## src/rtl/membus_arbiter_if.sv

```systemverilog
// Client request/grant and memory bus signals shared by membus_arbiter and its users.
interface membus_arbiter_if #(
  parameter int ADDR_WIDTH  = 16,
  parameter int DATA_WIDTH  = 8,
  parameter int NUM_CLIENTS = 2
);
  logic [NUM_CLIENTS-1:0]            c_req;
  logic [NUM_CLIENTS-1:0]            c_we;
  logic [NUM_CLIENTS-1:0]            c_lock;
  logic [NUM_CLIENTS*ADDR_WIDTH-1:0] c_addr;
  logic [NUM_CLIENTS*DATA_WIDTH-1:0] c_wdata;
  logic [NUM_CLIENTS-1:0]            c_gnt;
  logic [NUM_CLIENTS-1:0]            c_rvalid;
  logic [DATA_WIDTH-1:0]             c_rdata;
  logic [ADDR_WIDTH-1:0]             m_addr;
  logic [DATA_WIDTH-1:0]             m_wdata;
  logic                              m_we;
  logic [DATA_WIDTH-1:0]             m_rdata;

  // Clients and the memory device together form the master side.
  modport master (
    output c_req, c_we, c_lock, c_addr, c_wdata, m_rdata,
    input  c_gnt, c_rvalid, c_rdata, m_addr, m_wdata, m_we
  );

  modport slave (
    input  c_req, c_we, c_lock, c_addr, c_wdata, m_rdata,
    output c_gnt, c_rvalid, c_rdata, m_addr, m_wdata, m_we
  );
endinterface

```

## src/rtl/membus_arbiter.sv

```systemverilog
// Round-robin arbiter with per-client burst lock between several clients and one
// synchronous memory port; read data is routed back to the issuing client.
module membus_arbiter #(
  parameter int ADDR_WIDTH   = 16,
  parameter int DATA_WIDTH   = 8,
  parameter int NUM_CLIENTS  = 2,
  parameter int READ_LATENCY = 1
) (
  input logic              clk,
  input logic              rst,
  membus_arbiter_if.slave  bus
);
  localparam int IW = (NUM_CLIENTS > 1) ? $clog2(NUM_CLIENTS) : 1;
  localparam int PD = READ_LATENCY + 1;

  typedef enum logic {S_OPEN, S_LOCKED} state_t;

  state_t                  state_q, state_d;
  logic [IW-1:0]           ptr_q, ptr_d;
  logic [IW-1:0]           owner_q, owner_d;
  logic [ADDR_WIDTH-1:0]   m_addr_q, m_addr_d;
  logic [DATA_WIDTH-1:0]   m_wdata_q, m_wdata_d;
  logic                    m_we_q, m_we_d;
  logic [PD-1:0]           pv_q, pv_d;
  logic [IW-1:0]           pid_q [PD];
  logic [IW-1:0]           pid_d [PD];

  logic [NUM_CLIENTS-1:0]  gnt;
  logic [NUM_CLIENTS-1:0]  rvalid;
  logic                    accept;
  logic [IW-1:0]           gidx;
  logic [IW-1:0]           cidx;
  int unsigned             cand;

  // Grant search: ptr, ptr+1, ... with explicit wrap so any client count works.
  always_comb begin
    gnt    = '0;
    accept = 1'b0;
    gidx   = '0;
    cand   = 0;
    cidx   = '0;
    if (!rst) begin
      if (state_q == S_LOCKED) begin
        if (bus.c_req[owner_q]) begin
          gnt[owner_q] = 1'b1;
          accept       = 1'b1;
          gidx         = owner_q;
        end
      end else begin
        for (int unsigned k = 0; k < NUM_CLIENTS; k++) begin
          cand = int'(ptr_q) + k;
          if (cand >= NUM_CLIENTS) cand = cand - NUM_CLIENTS;
          cidx = IW'(cand);
          if (!accept && bus.c_req[cidx]) begin
            gnt[cidx] = 1'b1;
            accept    = 1'b1;
            gidx      = cidx;
          end
        end
      end
    end
  end

  always_comb begin
    state_d   = state_q;
    ptr_d     = ptr_q;
    owner_d   = owner_q;
    m_addr_d  = m_addr_q;
    m_wdata_d = m_wdata_q;
    m_we_d    = 1'b0;
    pv_d      = {pv_q[PD-2:0], 1'b0};
    pid_d[0]  = gidx;
    for (int unsigned j = 1; j < PD; j++) pid_d[j] = pid_q[j-1];
    if (accept) begin
      ptr_d     = (gidx == IW'(NUM_CLIENTS - 1)) ? '0 : gidx + IW'(1);
      m_addr_d  = bus.c_addr[gidx*ADDR_WIDTH +: ADDR_WIDTH];
      m_wdata_d = bus.c_wdata[gidx*DATA_WIDTH +: DATA_WIDTH];
      m_we_d    = bus.c_we[gidx];
      pv_d[0]   = ~bus.c_we[gidx];
      if (bus.c_lock[gidx]) begin
        state_d = S_LOCKED;
        owner_d = gidx;
      end else begin
        state_d = S_OPEN;
      end
    end
  end

  always_ff @(posedge clk or posedge rst) begin
    if (rst) begin
      state_q   <= S_OPEN;
      ptr_q     <= '0;
      owner_q   <= '0;
      m_addr_q  <= '0;
      m_wdata_q <= '0;
      m_we_q    <= 1'b0;
      pv_q      <= '0;
      for (int unsigned j = 0; j < PD; j++) pid_q[j] <= '0;
    end else begin
      state_q   <= state_d;
      ptr_q     <= ptr_d;
      owner_q   <= owner_d;
      m_addr_q  <= m_addr_d;
      m_wdata_q <= m_wdata_d;
      m_we_q    <= m_we_d;
      pv_q      <= pv_d;
      for (int unsigned j = 0; j < PD; j++) pid_q[j] <= pid_d[j];
    end
  end

  always_comb begin
    rvalid = '0;
    if (pv_q[PD-1]) rvalid[pid_q[PD-1]] = 1'b1;
  end

  assign bus.c_gnt    = gnt;
  assign bus.c_rvalid = rvalid;
  assign bus.c_rdata  = bus.m_rdata;
  assign bus.m_addr   = m_addr_q;
  assign bus.m_wdata  = m_wdata_q;
  assign bus.m_we     = m_we_q;
endmodule
```

## src/flat_wrapper.sv

```systemverilog
// flat-port wrapper written by rule: the top's interface ports become plain ports
module membus_arbiter_flat 
#(
  parameter int ADDR_WIDTH   = 16,
  parameter int DATA_WIDTH   = 8,
  parameter int NUM_CLIENTS  = 2,
  parameter int READ_LATENCY = 1
)
  (clk, rst, bus_c_req, bus_c_we, bus_c_lock, bus_c_addr, bus_c_wdata, bus_m_rdata, bus_c_gnt, bus_c_rvalid, bus_c_rdata, bus_m_addr, bus_m_wdata, bus_m_we);
  membus_arbiter_if #(.ADDR_WIDTH(ADDR_WIDTH), .DATA_WIDTH(DATA_WIDTH), .NUM_CLIENTS(NUM_CLIENTS)) bus_i ();
  input logic clk;
  input logic rst;
  input wire logic [$bits(bus_i.c_req)-1:0] bus_c_req;
  input wire logic [$bits(bus_i.c_we)-1:0] bus_c_we;
  input wire logic [$bits(bus_i.c_lock)-1:0] bus_c_lock;
  input wire logic [$bits(bus_i.c_addr)-1:0] bus_c_addr;
  input wire logic [$bits(bus_i.c_wdata)-1:0] bus_c_wdata;
  input wire logic [$bits(bus_i.m_rdata)-1:0] bus_m_rdata;
  output wire logic [$bits(bus_i.c_gnt)-1:0] bus_c_gnt;
  output wire logic [$bits(bus_i.c_rvalid)-1:0] bus_c_rvalid;
  output wire logic [$bits(bus_i.c_rdata)-1:0] bus_c_rdata;
  output wire logic [$bits(bus_i.m_addr)-1:0] bus_m_addr;
  output wire logic [$bits(bus_i.m_wdata)-1:0] bus_m_wdata;
  output wire logic [$bits(bus_i.m_we)-1:0] bus_m_we;
  assign bus_i.c_req = bus_c_req;
  assign bus_i.c_we = bus_c_we;
  assign bus_i.c_lock = bus_c_lock;
  assign bus_i.c_addr = bus_c_addr;
  assign bus_i.c_wdata = bus_c_wdata;
  assign bus_i.m_rdata = bus_m_rdata;
  assign bus_c_gnt = bus_i.c_gnt;
  assign bus_c_rvalid = bus_i.c_rvalid;
  assign bus_c_rdata = bus_i.c_rdata;
  assign bus_m_addr = bus_i.m_addr;
  assign bus_m_wdata = bus_i.m_wdata;
  assign bus_m_we = bus_i.m_we;
  membus_arbiter #(.ADDR_WIDTH(ADDR_WIDTH), .DATA_WIDTH(DATA_WIDTH), .NUM_CLIENTS(NUM_CLIENTS), .READ_LATENCY(READ_LATENCY)) u_core (.clk(clk), .rst(rst), .bus(bus_i));
endmodule
```

## config.mk

```make
export PLATFORM = asap7
export DESIGN_NAME = membus_arbiter_flat
export DESIGN_NICKNAME = d
export VERILOG_FILES = /design/src/rtl/membus_arbiter_if.sv /design/src/rtl/membus_arbiter.sv /design/src/flat_wrapper.sv
export SDC_FILE = /design/constraint.sdc
export NUM_CORES = 1
export LEC_CHECK = 0
export BUFFER_PORTS_ARGS = -buffer_cell BUFx2_ASAP7_75t_R
export CAP_MARGIN = 10
export CORE_MARGIN = 1.2
export CORE_UTILIZATION = 45
export CORNER = BC
export CTS_CLUSTER_DIAMETER = 5
export CTS_CLUSTER_SIZE = 14
export DETAILED_ROUTE_END_ITERATION = 16
export PLACE_DENSITY_LB_ADDON = 0.08
export SLEW_MARGIN = 20
export SYNTH_ARGS = -nofsm -noshare
export SYNTH_HDL_FRONTEND = slang
export SYNTH_SLANG_ARGS = --single-unit
```

## constraint.sdc

```tcl
# times in ps, capacitances in fF
create_clock -name clk -period 250 [get_ports clk]
set_clock_uncertainty 10 [all_clocks]
set_input_delay 50 -clock clk [delete_from_list [all_inputs] [get_ports clk]]
set_output_delay 50 -clock clk [all_outputs]
set_load 5 [all_outputs]
```

==> impl_metrics.ini, run 1 <==
[logic_synthesis]
synthFlopType = DFFASRHQNx1
synth_seq_area_share_pct = 39.4
ys_types = 23
avgSynthCellArea_um2 = 0.145
yosys_register_bits = 32
ys.warnings.count = 1
synthArstFlopShare_pct = 100
netlist_instances = 212
synthesis.area_um2 = 30.8

[critical_path]
worst-endpoint-required_ps = 190
arrival_ps = 177
setup.worst_path.end_class = output pin
path_class = flop to output pin
setup.worst_path.start_class = flop
timing.critical_path.fanout_max = 5

[place]
final_weighted_congestion_in_routability_driven_placement = 0.528
dpl_worst_slack_ps = 33.8
post-place-cells = 371
port_buffers = 84
hpwlAfterDp_um = 522

[global_routing]
grt_overflow = 0
grt_pass1_wl_mm = 1.12
grt_start_max_net_pins = 28
grt_use_total_pct = 7.87
first_global_vias = 2454

[final_layout]
fraction_of_final_layout_cells_sized_beyond_drive_strength_1_pct = 51.9
fin_cells = 382
antenna_cells_inserted = 0
utilization_pct = 59.4
area.growth.synth_to_final_pct = 28.2
fin_nets = 385

[cts]
cts.htree.levels = 2
postCtsResizedCells = 0
tritoncts_num_sinks = 32
ctsLongestPathBuffers = 2
clockRootBuffer = BUFx2
insertion_delay_ps = 37
tritoncts.num_buffers = 5
tritoncts = built
clk_pin_slew_worst_paths_ps = 21

[timing]
worst_pin_slew_ps = 73.2
clock.fmax_mhz = 4230
report.final.setup_viol = 0
hold_viol = 0
timing.final.max_slew_violations = 0
rsz0062_at_grt = false
totalNegativeSetupSlack_ps = 0
worst_slack_ps = 13.4
finalWorstPathRequiredPeriod_ps = 237
post_route_fraction_of_the_period_consumed_by_the_critical_path_pct = 94.6
slew_headroom_pct = 77.1

[outcome]
status = complete, no violations

[power_and_ir_drop]
share_comb_of_total_power_pct = 60.0
net_switching_power_w = 0.000484
netSwitchingFraction_pct = 41.5
clock_power_share_pct = 10.1
seqPwrFrac_pct = 29.9
max-vdd-ir-drop_uv = 5680
power-per-cell-area_nw_per_um2 = 29500
p_leak_nw = 17.4
power_report.internal_total_w = 0.000682

[route]
wl_um = 721
detail-route-antenna-nets = 0
wire_per_inst_um = 1.89
post-route-drc-count = 0
drt-initial-drc-count = 55
route.detailed.vias_per_inst = 6.20
detailroute.via_count = 2369
detailedRoute.firstPassIterationCount = 3

[job]
drv.max_cap_violation_count = 0

[floorplan]
placement_rows = 30
core_area_um2 = 66.5
dieWidth_um = 10.7
die_h_um = 10.7
ios = 101
start_util_pct = 46.4
die_area_um2 = 114

[hold_path]
hold_path.class = primary input to async pin
through the flow:
stage          instance area [um2]  hold WS (ps)  power [W]
2_1_floorplan                 32.2          20.8   0.000922
3_3_place_gp                  38.6          21.3    0.00104
3_5_place_dp                  38.6          22.0    0.00105
4_1_cts                       39.2          6.33    0.00116
5_1_grt                       39.5          4.43    0.00121
6_report                      39.5          6.71    0.00117
cell usage after synthesis, types with 2 or more instances:
cell type	n	share of area, %
NOR2x1	2	0.57
AOI21x1	2	0.76
DFFASRHQNx1	32	39
AND3x1	28	7.9
BUFx2	22	5.2
BUFx12f	2	1.7
OA21x2	27	8.9
INVx1	31	4.4
AO21x1	25	7.1
OA31x2	25	18
AO211x2	2	1.5
AND2x2	3	0.85
final timing paths:
check	startpoint	endpoint	slack [ps]	cells past startpoint
worst max-delay path	u_core.owner_q$_DFFE_PP0P_	bus_c_gnt[0]	13	5
min in group clk	u_core.pid_d[0]$_DFF_PP0_	u_core.pid_q[0]$_DFF_PP0_	20	1
worst min register to register	u_core.pid_d[0]$_DFF_PP0_	u_core.pid_q[0]$_DFF_PP0_	20	1
worst max register to register	u_core.owner_q$_DFFE_PP0P_	u_core.bus.m_addr[5]$_DFFE_PP0P_	37	5
max in group asynchronous	rst	u_core.bus.m_addr[7]$_DFFE_PP0P_	176	3
worst min-delay path	rst	u_core.pid_d[0]$_DFF_PP0_	7	2
power by group through the flow:
stage / Combinational (W) / Clock (W) / Sequential (W)
2_1_floorplan: 0.000574 / 0 / 0.000348
3_3_place_gp: 0.000685 / 0 / 0.000357
3_5_place_dp: 0.000689 / 0 / 0.000358
4_1_cts: 0.000690 / 0.000119 / 0.000352
5_1_grt: 0.000730 / 0.000126 / 0.000352
6_report: 0.000700 / 0.000118 / 0.000349
layer usage:
layer,wire length [um],part of all wire [%],global-route usage [%],vias up
M7,0,0,0,-
M3,341,47,16.1,149
M2,242,34,15.3,1249
M5,49,6.8,3.24,2
M4,87,12,3.80,67
M1,-,-,-,902
M6,0,0,0.0570,0
worst max-delay path, stage by stage (launching register included):
cell,delay (ps)
DFFASRHQNx1,56
BUFx3,22
AOI21x1,10
AND2x2,22
NOR2x1,8
BUFx2,20
flip-flops by register name, indices dropped and copies added (netlist names):
| signal | flops |
|---|---|
| u_core.bus.m_addr | 16 |
| u_core.bus.m_wdata | 8 |
| u_core.pv_q | 2 |
| u_core.bus.m_we | 1 |
| u_core.owner_q | 1 |
| u_core.pid_d | 1 |
| u_core.pid_q | 1 |
| u_core.ptr_q | 1 |
| u_core.state_q | 1 |
final cells by class:
class / instances / area (um2)
fill: 399 / 27.0
multi-input combinational: 121 / 14.9
sequential: 32 / 12.1
timing repair buffer: 97 / 7.26
tap: 60 / 1.75
inverter: 32 / 1.43
tie: 32 / 1.40
clock buffer: 8 / 0.685
placed cells by master (no fill, tap or decap):
| cell type | instances |
|---|---|
| OA21x2 | 27 |
| AND2x4 | 1 |
| INVx3 | 1 |
| AOI21x1 | 2 |
| NAND2x1 | 1 |
| BUFx2 | 91 |
| AO21x1 | 25 |
| AND2x2 | 3 |
| BUFx3 | 13 |
| NAND2x2 | 1 |
| OAI21x1 | 1 |
| TIEHIx1 | 32 |
| NOR2x1 | 2 |
| OR2x2 | 1 |
| OA31x2 | 25 |
| DFFASRHQNx1 | 32 |
| AND3x1 | 28 |
| AO211x2 | 2 |
| NOR3x1 | 1 |
| OA211x2 | 1 |
| INVx1 | 31 |
| BUFx8 | 1 |
kinds of logic (layout without fill, tap and decap cells):
group	Yosys count	count (layout)	synth area share, %
AO/OA/AOI/OAI	83	83	36.8
flip-flops	32	32	39.4
AND/OR/NAND/NOR	38	38	11.4
other	1	32	0.142
buffers and inverters	58	137	12.3
what timing repair did:
item | CTS | global route
setup buffers | 0 | 3
setup endpoints to repair | 0 | 1
hold buffers | 0 | 0
No activity file was read; power rests on OpenSTA's default activity.
==> inputs of run 2 (changes only) <==
--- a/config.mk
+++ b/config.mk
@@ -13,7 +13,7 @@
 export CTS_CLUSTER_DIAMETER = 5
 export CTS_CLUSTER_SIZE = 14
 export DETAILED_ROUTE_END_ITERATION = 16
-export PLACE_DENSITY_LB_ADDON = 0.08
+export PLACE_DENSITY = 0.78
 export SLEW_MARGIN = 20
 export SYNTH_ARGS = -nofsm -noshare
 export SYNTH_HDL_FRONTEND = slang
==> run 2 against run 1 <==
- global-route usage shrank 0.26 points
- wire length fell by 3.6%
- setup slack got worse by 5.0 ps
- cell area shrank 0.59%
- non-clock buffer count is 3 lower
- sequential share of layout area increased by 0.18 points
- combinational power decreased by 2%
- via count shrank 1.1%
- largest cell class unchanged
==> impl_metrics.ini, run 2 (synthesis results as in run 1) <==
[route]
drt-initial-drc-count = 56
detailroute.via_count = 2344
route.detailed.vias_per_inst = 6.20
wire_per_inst_um = 1.84
detail-route-antenna-nets = 0
wl_um = 695
post-route-drc-count = 0
detailedRoute.firstPassIterationCount = 2

[critical_path]
crit_path_max_delay_family = flip-flops
arrival_ps = 182
setup.worst_path.start_class = flop
timing.critical_path.fanout_max = 6
setup.worst_path.end_class = output pin
worstPathCellList = AND2x4 > AO211x2 > NAND2x2 > NOR2x1 > BUFx2
number_of_cell_instances_on_the_worst_register_to_register_path = 5
critical_path_buf_inv_count = 1
worstSetupPathDepth = 5
worst-endpoint-required_ps = 190
cpPeakStageDelay_ps = 62
path_class = flop to output pin
worst_path_max_delay_cell = DFFASRHQNx1

[final_layout]
fin_nets = 382
top_library_cells_by_usage_in_the_layout_fill_and_taps_aside = BUFx2, DFFASRHQNx1, TIEHIx1
final_common_cell = BUFx2
area.growth.synth_to_final_pct = 27.4
fin_cells = 378
max_ffs_per_register = 16
utilization_pct = 59.1
antenna_cells_inserted = 0
fraction_of_final_layout_cells_sized_beyond_drive_strength_1_pct = 51.3

[global_routing]
grt_start_max_net_pins = 30
grt_pass1_wl_mm = 1.08
first_global_vias = 2326
grt_use_total_pct = 7.61
grt_overflow = 0

[timing]
fin_hold_ws_ps = 12.4
finalWorstPathRequiredPeriod_ps = 242
rsz0062_at_grt = false
clock.fmax_mhz = 4140
post_route_fraction_of_the_period_consumed_by_the_critical_path_pct = 96.6
hold_viol = 0
slew_headroom_pct = 76.3
worst_pin_slew_ps = 76.0
report.final.setup_viol = 0
totalNegativeSetupSlack_ps = 0
timing.final.max_slew_violations = 0

[place]
post-place-cells = 370
final_weighted_congestion_in_routability_driven_placement = 0.514
port_buffers = 84
hpwlAfterDp_um = 526

[cts]
tritoncts = built
tritoncts.num_buffers = 5
postCtsResizedCells = 0
insertion_delay_ps = 37
ctsLongestPathBuffers = 2
postCtsHoldBufs = 0
clk_pin_slew_worst_paths_ps = 22
post_cts.repair.setup_buffers = 0
cts.htree.levels = 2
tritoncts_num_sinks = 32
clockRootBuffer = BUFx2

[hold_path]
hold_path.class = primary input to async pin

[outcome]
status = complete, no violations

[power_and_ir_drop]
post-layout-total-power_w = 0.00116
p_leak_nw = 17.3
max-vdd-ir-drop_uv = 5530
power-per-cell-area_nw_per_um2 = 29500

[floorplan]
dieWidth_um = 10.7
die_area_um2 = 114
ios = 101
core_area_um2 = 66.5
die_h_um = 10.7
start_util_pct = 46.4
placement_rows = 30

[job]
drv.max_cap_violation_count = 0
## run 2: worst paths after layout
kind,from,to,slack (ps)
worst min register to register,u_core.pv_q[0]$_DFF_PP0_,u_core.pv_q[1]$_DFF_PP0_,21
worst max register to register,u_core.owner_q$_DFFE_PP0P_,u_core.bus.m_addr[10]$_DFFE_PP0P_,29
max in group asynchronous,rst,u_core.bus.m_wdata[3]$_DFFE_PP0P_,167
worst min-delay path,rst,u_core.owner_q$_DFFE_PP0P_,12
min in group clk,u_core.pv_q[0]$_DFF_PP0_,u_core.pv_q[1]$_DFF_PP0_,21
worst max-delay path,u_core.owner_q$_DFFE_PP0P_,bus_c_gnt[0],8
## run 2: area by class of cell
cell class	count	area [um2]
repair buffers	94	7.04
well taps	60	1.75
multi-input cells	121	14.9
inverters	32	1.43
clock buffers	7	0.671
tie cells	32	1.40
fillers	385	27.2
flip-flops and latches	32	12.1
## run 2: through the flow
step | instance area (um2) | setup WS [ps]
2_1_floorplan | 32.2 | 5.58
3_3_place_gp | 38.5 | 40.6
3_5_place_dp | 38.5 | 37.9
4_1_cts | 39.2 | 7.84
5_1_grt | 39.3 | 1.66
6_report | 39.3 | 8.43
## run 2: per-layer routing
metal / part of all wire, % / GRT usage (%) / routed length (um)
M2: 31 / 14.7 / 214
M3: 47 / 15.1 / 325
M4: 12 / 2.94 / 86
M5: 9.8 / 4.61 / 68
M6: 0 / 0.114 / 0
M7: 0 / 0 / 0
## run 2: where the power goes
group | switching (W) | internal, W
clock network | 0.0000634 | 0.0000589
logic | 0.000383 | 0.000301
registers | 0.0000351 | 0.000316
## run 2: worst reg2reg max path, stage delays in order (launching register included)
cell and delay, ps:
DFFASRHQNx1 62, AND2x4 24, AO211x2 20, NAND2x2 9
BUFx3 37, OA31x2 46
==> inputs of run 3 (changes only) <==
--- a/config.mk
+++ b/config.mk
@@ -5,15 +5,17 @@
 export SDC_FILE = /design/constraint.sdc
 export NUM_CORES = 1
 export LEC_CHECK = 0
+export ABC_AREA = 1
 export BUFFER_PORTS_ARGS = -buffer_cell BUFx2_ASAP7_75t_R
 export CAP_MARGIN = 10
 export CORE_MARGIN = 1.2
-export CORE_UTILIZATION = 45
+export CORE_UTILIZATION = 49
 export CORNER = BC
 export CTS_CLUSTER_DIAMETER = 5
 export CTS_CLUSTER_SIZE = 14
 export DETAILED_ROUTE_END_ITERATION = 16
-export PLACE_DENSITY = 0.78
+export GPL_TIMING_DRIVEN = 1
+export PLACE_DENSITY = 0.82
 export SLEW_MARGIN = 20
 export SYNTH_ARGS = -nofsm -noshare
 export SYNTH_HDL_FRONTEND = slang
==> constraint.sdc (replaced) <==
# times in ps, capacitances in fF
create_clock -name clk -period 230 [get_ports clk]
set_clock_uncertainty 10 [all_clocks]
set_input_delay 46 -clock clk [delete_from_list [all_inputs] [get_ports clk]]
set_output_delay 46 -clock clk [all_outputs]
set_load 5 [all_outputs]
==> run 3 against run 2 <==
- clock-buffer cell count up 1
- global-route usage is 0.062 points higher
- register-to-register slack got worse by 21 ps
- hold slack got worse by 2.0 ps
- wire length decreased by 16%
- clock power rose by 48%
- first-iteration DRC count shrank 36%
- combinational power is 22% lower
==> impl_metrics.ini, run 3 <==
[critical_path]
cpPeakStageDelay_ps = 57
crit_top_cell = NOR2x1
worst_r2r_src = u_core.state_q$_DFFE_PP0P_
path_class = flop to output pin
critical_path_buf_inv_count = 2
crit-reg2reg-capture = u_core.bus.m_wdata[7]$_DFFE_PP0P_
timing.critical_path.fanout_max = 4
worstPathCellList = BUFx3 > NOR2x1 > NOR2x1 > NOR2x2 > NOR2x1 > BUFx3
number_of_cell_instances_on_the_worst_register_to_register_path = 8
worst_r2r_setup_slack_ps = 8
setup.worst_path.end_class = output pin
arrival_ps = 170
setup.worst_path.start_class = flop
worst_path_max_delay_cell = DFFASRHQNx1
crit_path_max_delay_family = flip-flops
worst-endpoint-required_ps = 174

[final_layout]
fin_cells = 383
max_ffs_per_register = 16
final_common_cell = BUFx2
top_library_cells_by_usage_in_the_layout_fill_and_taps_aside = BUFx2, AOI21x1, DFFASRHQNx1, TIEHIx1, INVx1
layout.filler_cells = 328
fin_nets = 392
fraction_of_final_layout_cells_sized_beyond_drive_strength_1_pct = 43.2
area.growth.synth_to_final_pct = 34.4
multiInputGateArea_um2 = 12.8
antenna_cells_inserted = 0
layout.area.seq_um2 = 12.1

[logic_synthesis]
synthArstFlopShare_pct = 100
avgSynthCellArea_um2 = 0.135
synth_compound_gate_area_share_pct = 22.2
synth_area_leaders = DFFASRHQNx1, AOI21x1, NAND2x1, AND2x2, INVx1
synth-adder-area-share_pct = 0
synth_comb_area_leader = simple AND/OR/NAND/NOR gates
ys_types = 19
ys.warnings.count = 1
synthesis.area_um2 = 28.4
synth.top_cells.by_count = AOI21x1, DFFASRHQNx1, INVx1
yosys_register_bits = 32
post_synth_and_or_nand_nor_area_fraction_pct = 22.9
synthFlopType = DFFASRHQNx1
netlist_instances = 210
synth_seq_area_share_pct = 42.8
synth_largest_area_cell = DFFASRHQNx1
synth.most_common_cell = AOI21x1
post_synth_xor_area_fraction_pct = 0
fraction_of_synthesized_cell_area_taken_by_the_top_area_cell_type_pct = 42.8

[cts]
tritoncts_num_sinks = 32
clk_pin_slew_worst_paths_ps = 23
tritoncts = built
tritoncts.num_buffers = 5
postCtsHoldBufs = 0
insertion_delay_ps = 37
clockRootBuffer = BUFx2
cts.htree.levels = 2
ctsLongestPathBuffers = 2

[route]
wire_per_inst_um = 1.53
detail-route-antenna-nets = 0
route.m3.wl_um = 269
wl_um = 587
post-route-drc-count = 0
m2Wirelength_um = 182
route.m4.wl_um = 71
detailedRoute.firstPassIterationCount = 3
detailroute.via_count = 2126
route.detailed.vias_per_inst = 5.55
drt-initial-drc-count = 36

[timing]
post_route_fraction_of_the_period_consumed_by_the_critical_path_pct = 98.2
clock.fmax_mhz = 4430
slew_headroom_pct = 77.4
timing.final.max_slew_violations = 0
worst_slack_ps = 4.10
worst_pin_slew_ps = 72.3
finalWorstPathRequiredPeriod_ps = 226
hold_viol = 0
fin_hold_ws_ps = 10.3
report.final.setup_viol = 0
rsz0062_at_grt = true

[hold_path]
worst_hold_path.endpoint = u_core.bus.m_wdata[2]$_DFFE_PP0P_
min-delay-start = bus_c_wdata[10]
hold_path.class = primary input to flop
holdPathStages = 3

[global_routing]
grt_start_max_net_pins = 40
grt_use_total_pct = 7.67
grt_pass1_wl_um = 982
first_global_vias = 2107
grt_overflow = 0

[place]
port_buffers = 84
dpl_worst_slack_ps = 17.8
final_weighted_congestion_in_routability_driven_placement = 0.540
hpwlAfterDp_um = 479
post-place-cells = 368

[power_and_ir_drop]
power_report.internal_total_w = 0.000624
share_comb_of_total_power_pct = 50.2
seqPwrFrac_pct = 32.8
max-vdd-ir-drop_uv = 5880
netSwitchingFraction_pct = 41.6
p_leak_nw = 18.6
clock_power_share_pct = 16.9
net_switching_power_w = 0.000444
power-per-cell-area_nw_per_um2 = 28000

[floorplan]
dieWidth_um = 10.0
die_area_um2 = 100
die_h_um = 10.0
ios = 101
placement_rows = 27
core_area_um2 = 55.1
start_util_pct = 51.5

[job]
drv.max_cap_violation_count = 0

[outcome]
status = complete, no violations
run 3: worst max-delay path by stage:
| stage | cells after the start | end | slack, ps | from |
|---|---|---|---|---|
| 6_report | 6 | bus_c_gnt[0] | 4 | u_core.state_q$_DFFE_PP0P_ |
| 2_1_floorplan | 6 | bus_c_gnt[0] | 4 | rst |
| 4_1_cts | 6 | bus_c_gnt[0] | 2 | u_core.state_q$_DFFE_PP0P_ |
| 3_5_place_dp | 7 | u_core.pv_q[0]$_DFF_PP0_ | 18 | u_core.state_q$_DFFE_PP0P_ |
| 5_1_grt | 6 | bus_c_gnt[0] | -5 | u_core.state_q$_DFFE_PP0P_ |
| 3_3_place_gp | 7 | u_core.pv_q[0]$_DFF_PP0_ | 23 | u_core.state_q$_DFFE_PP0P_ |
run 3: cell families after synthesis:
family	after synthesis
and+or+nand+nor	69
AOI/OAI and AO/OA	54
buffers and inverters	54
DFF	32
other	1
run 3: worst min-delay path: stages:
cell	delay, ps
BUFx2	11
AOI21x1	8
AOI21x1	7
run 3: layout make-up:
cell class,count,share of cell area [%]
multi-input combinational,123,33.7
sequential,32,31.8
timing repair buffer,99,19.8
inverter,35,4.24
tap,54,4.13
tie,32,3.67
clock buffer,8,2.64
run 3: per-stage QoR:
step | TNS [ps] | total power [W] | instance area [um2] | utilization, %
final | 0 | 0.00107 | 38.1 | 69.2
after global routing | -5.24 | 0.00111 | 38.1 | 69.2
after CTS | 0 | 0.00107 | 37.9 | 68.8
after global placement | 0 | 0.000870 | 36.4 | 66.1
after floorplan | 0 | 0.000762 | 29.7 | -
after detailed placement | 0 | 0.000875 | 36.4 | 66.1
run 3: routing by layer:
layer,global-route usage [%],vias to the layer above,part of all wire [%]
M7,0,-,0
M2,14.9,1076,31
M5,4.62,0,11
M6,0,0,0
M1,-,835,-
M4,3.92,68,12
M3,14.3,147,46
run 3: what timing repair did:
action	in CTS	in global routing
setup buffers	5	2
setup endpoints to repair	2	2
cloned	0	0
pin swaps	1	1
gates resized for setup	1	1
run 3: power groups by stage:
stage | clock network [W] | logic [W] | registers [W]
2_1_floorplan | 0 | 0.000410 | 0.000352
3_3_place_gp | 0 | 0.000513 | 0.000357
3_5_place_dp | 0 | 0.000517 | 0.000358
4_1_cts | 0.000183 | 0.000532 | 0.000351
5_1_grt | 0.000189 | 0.000562 | 0.000356
6_report | 0.000181 | 0.000536 | 0.000351
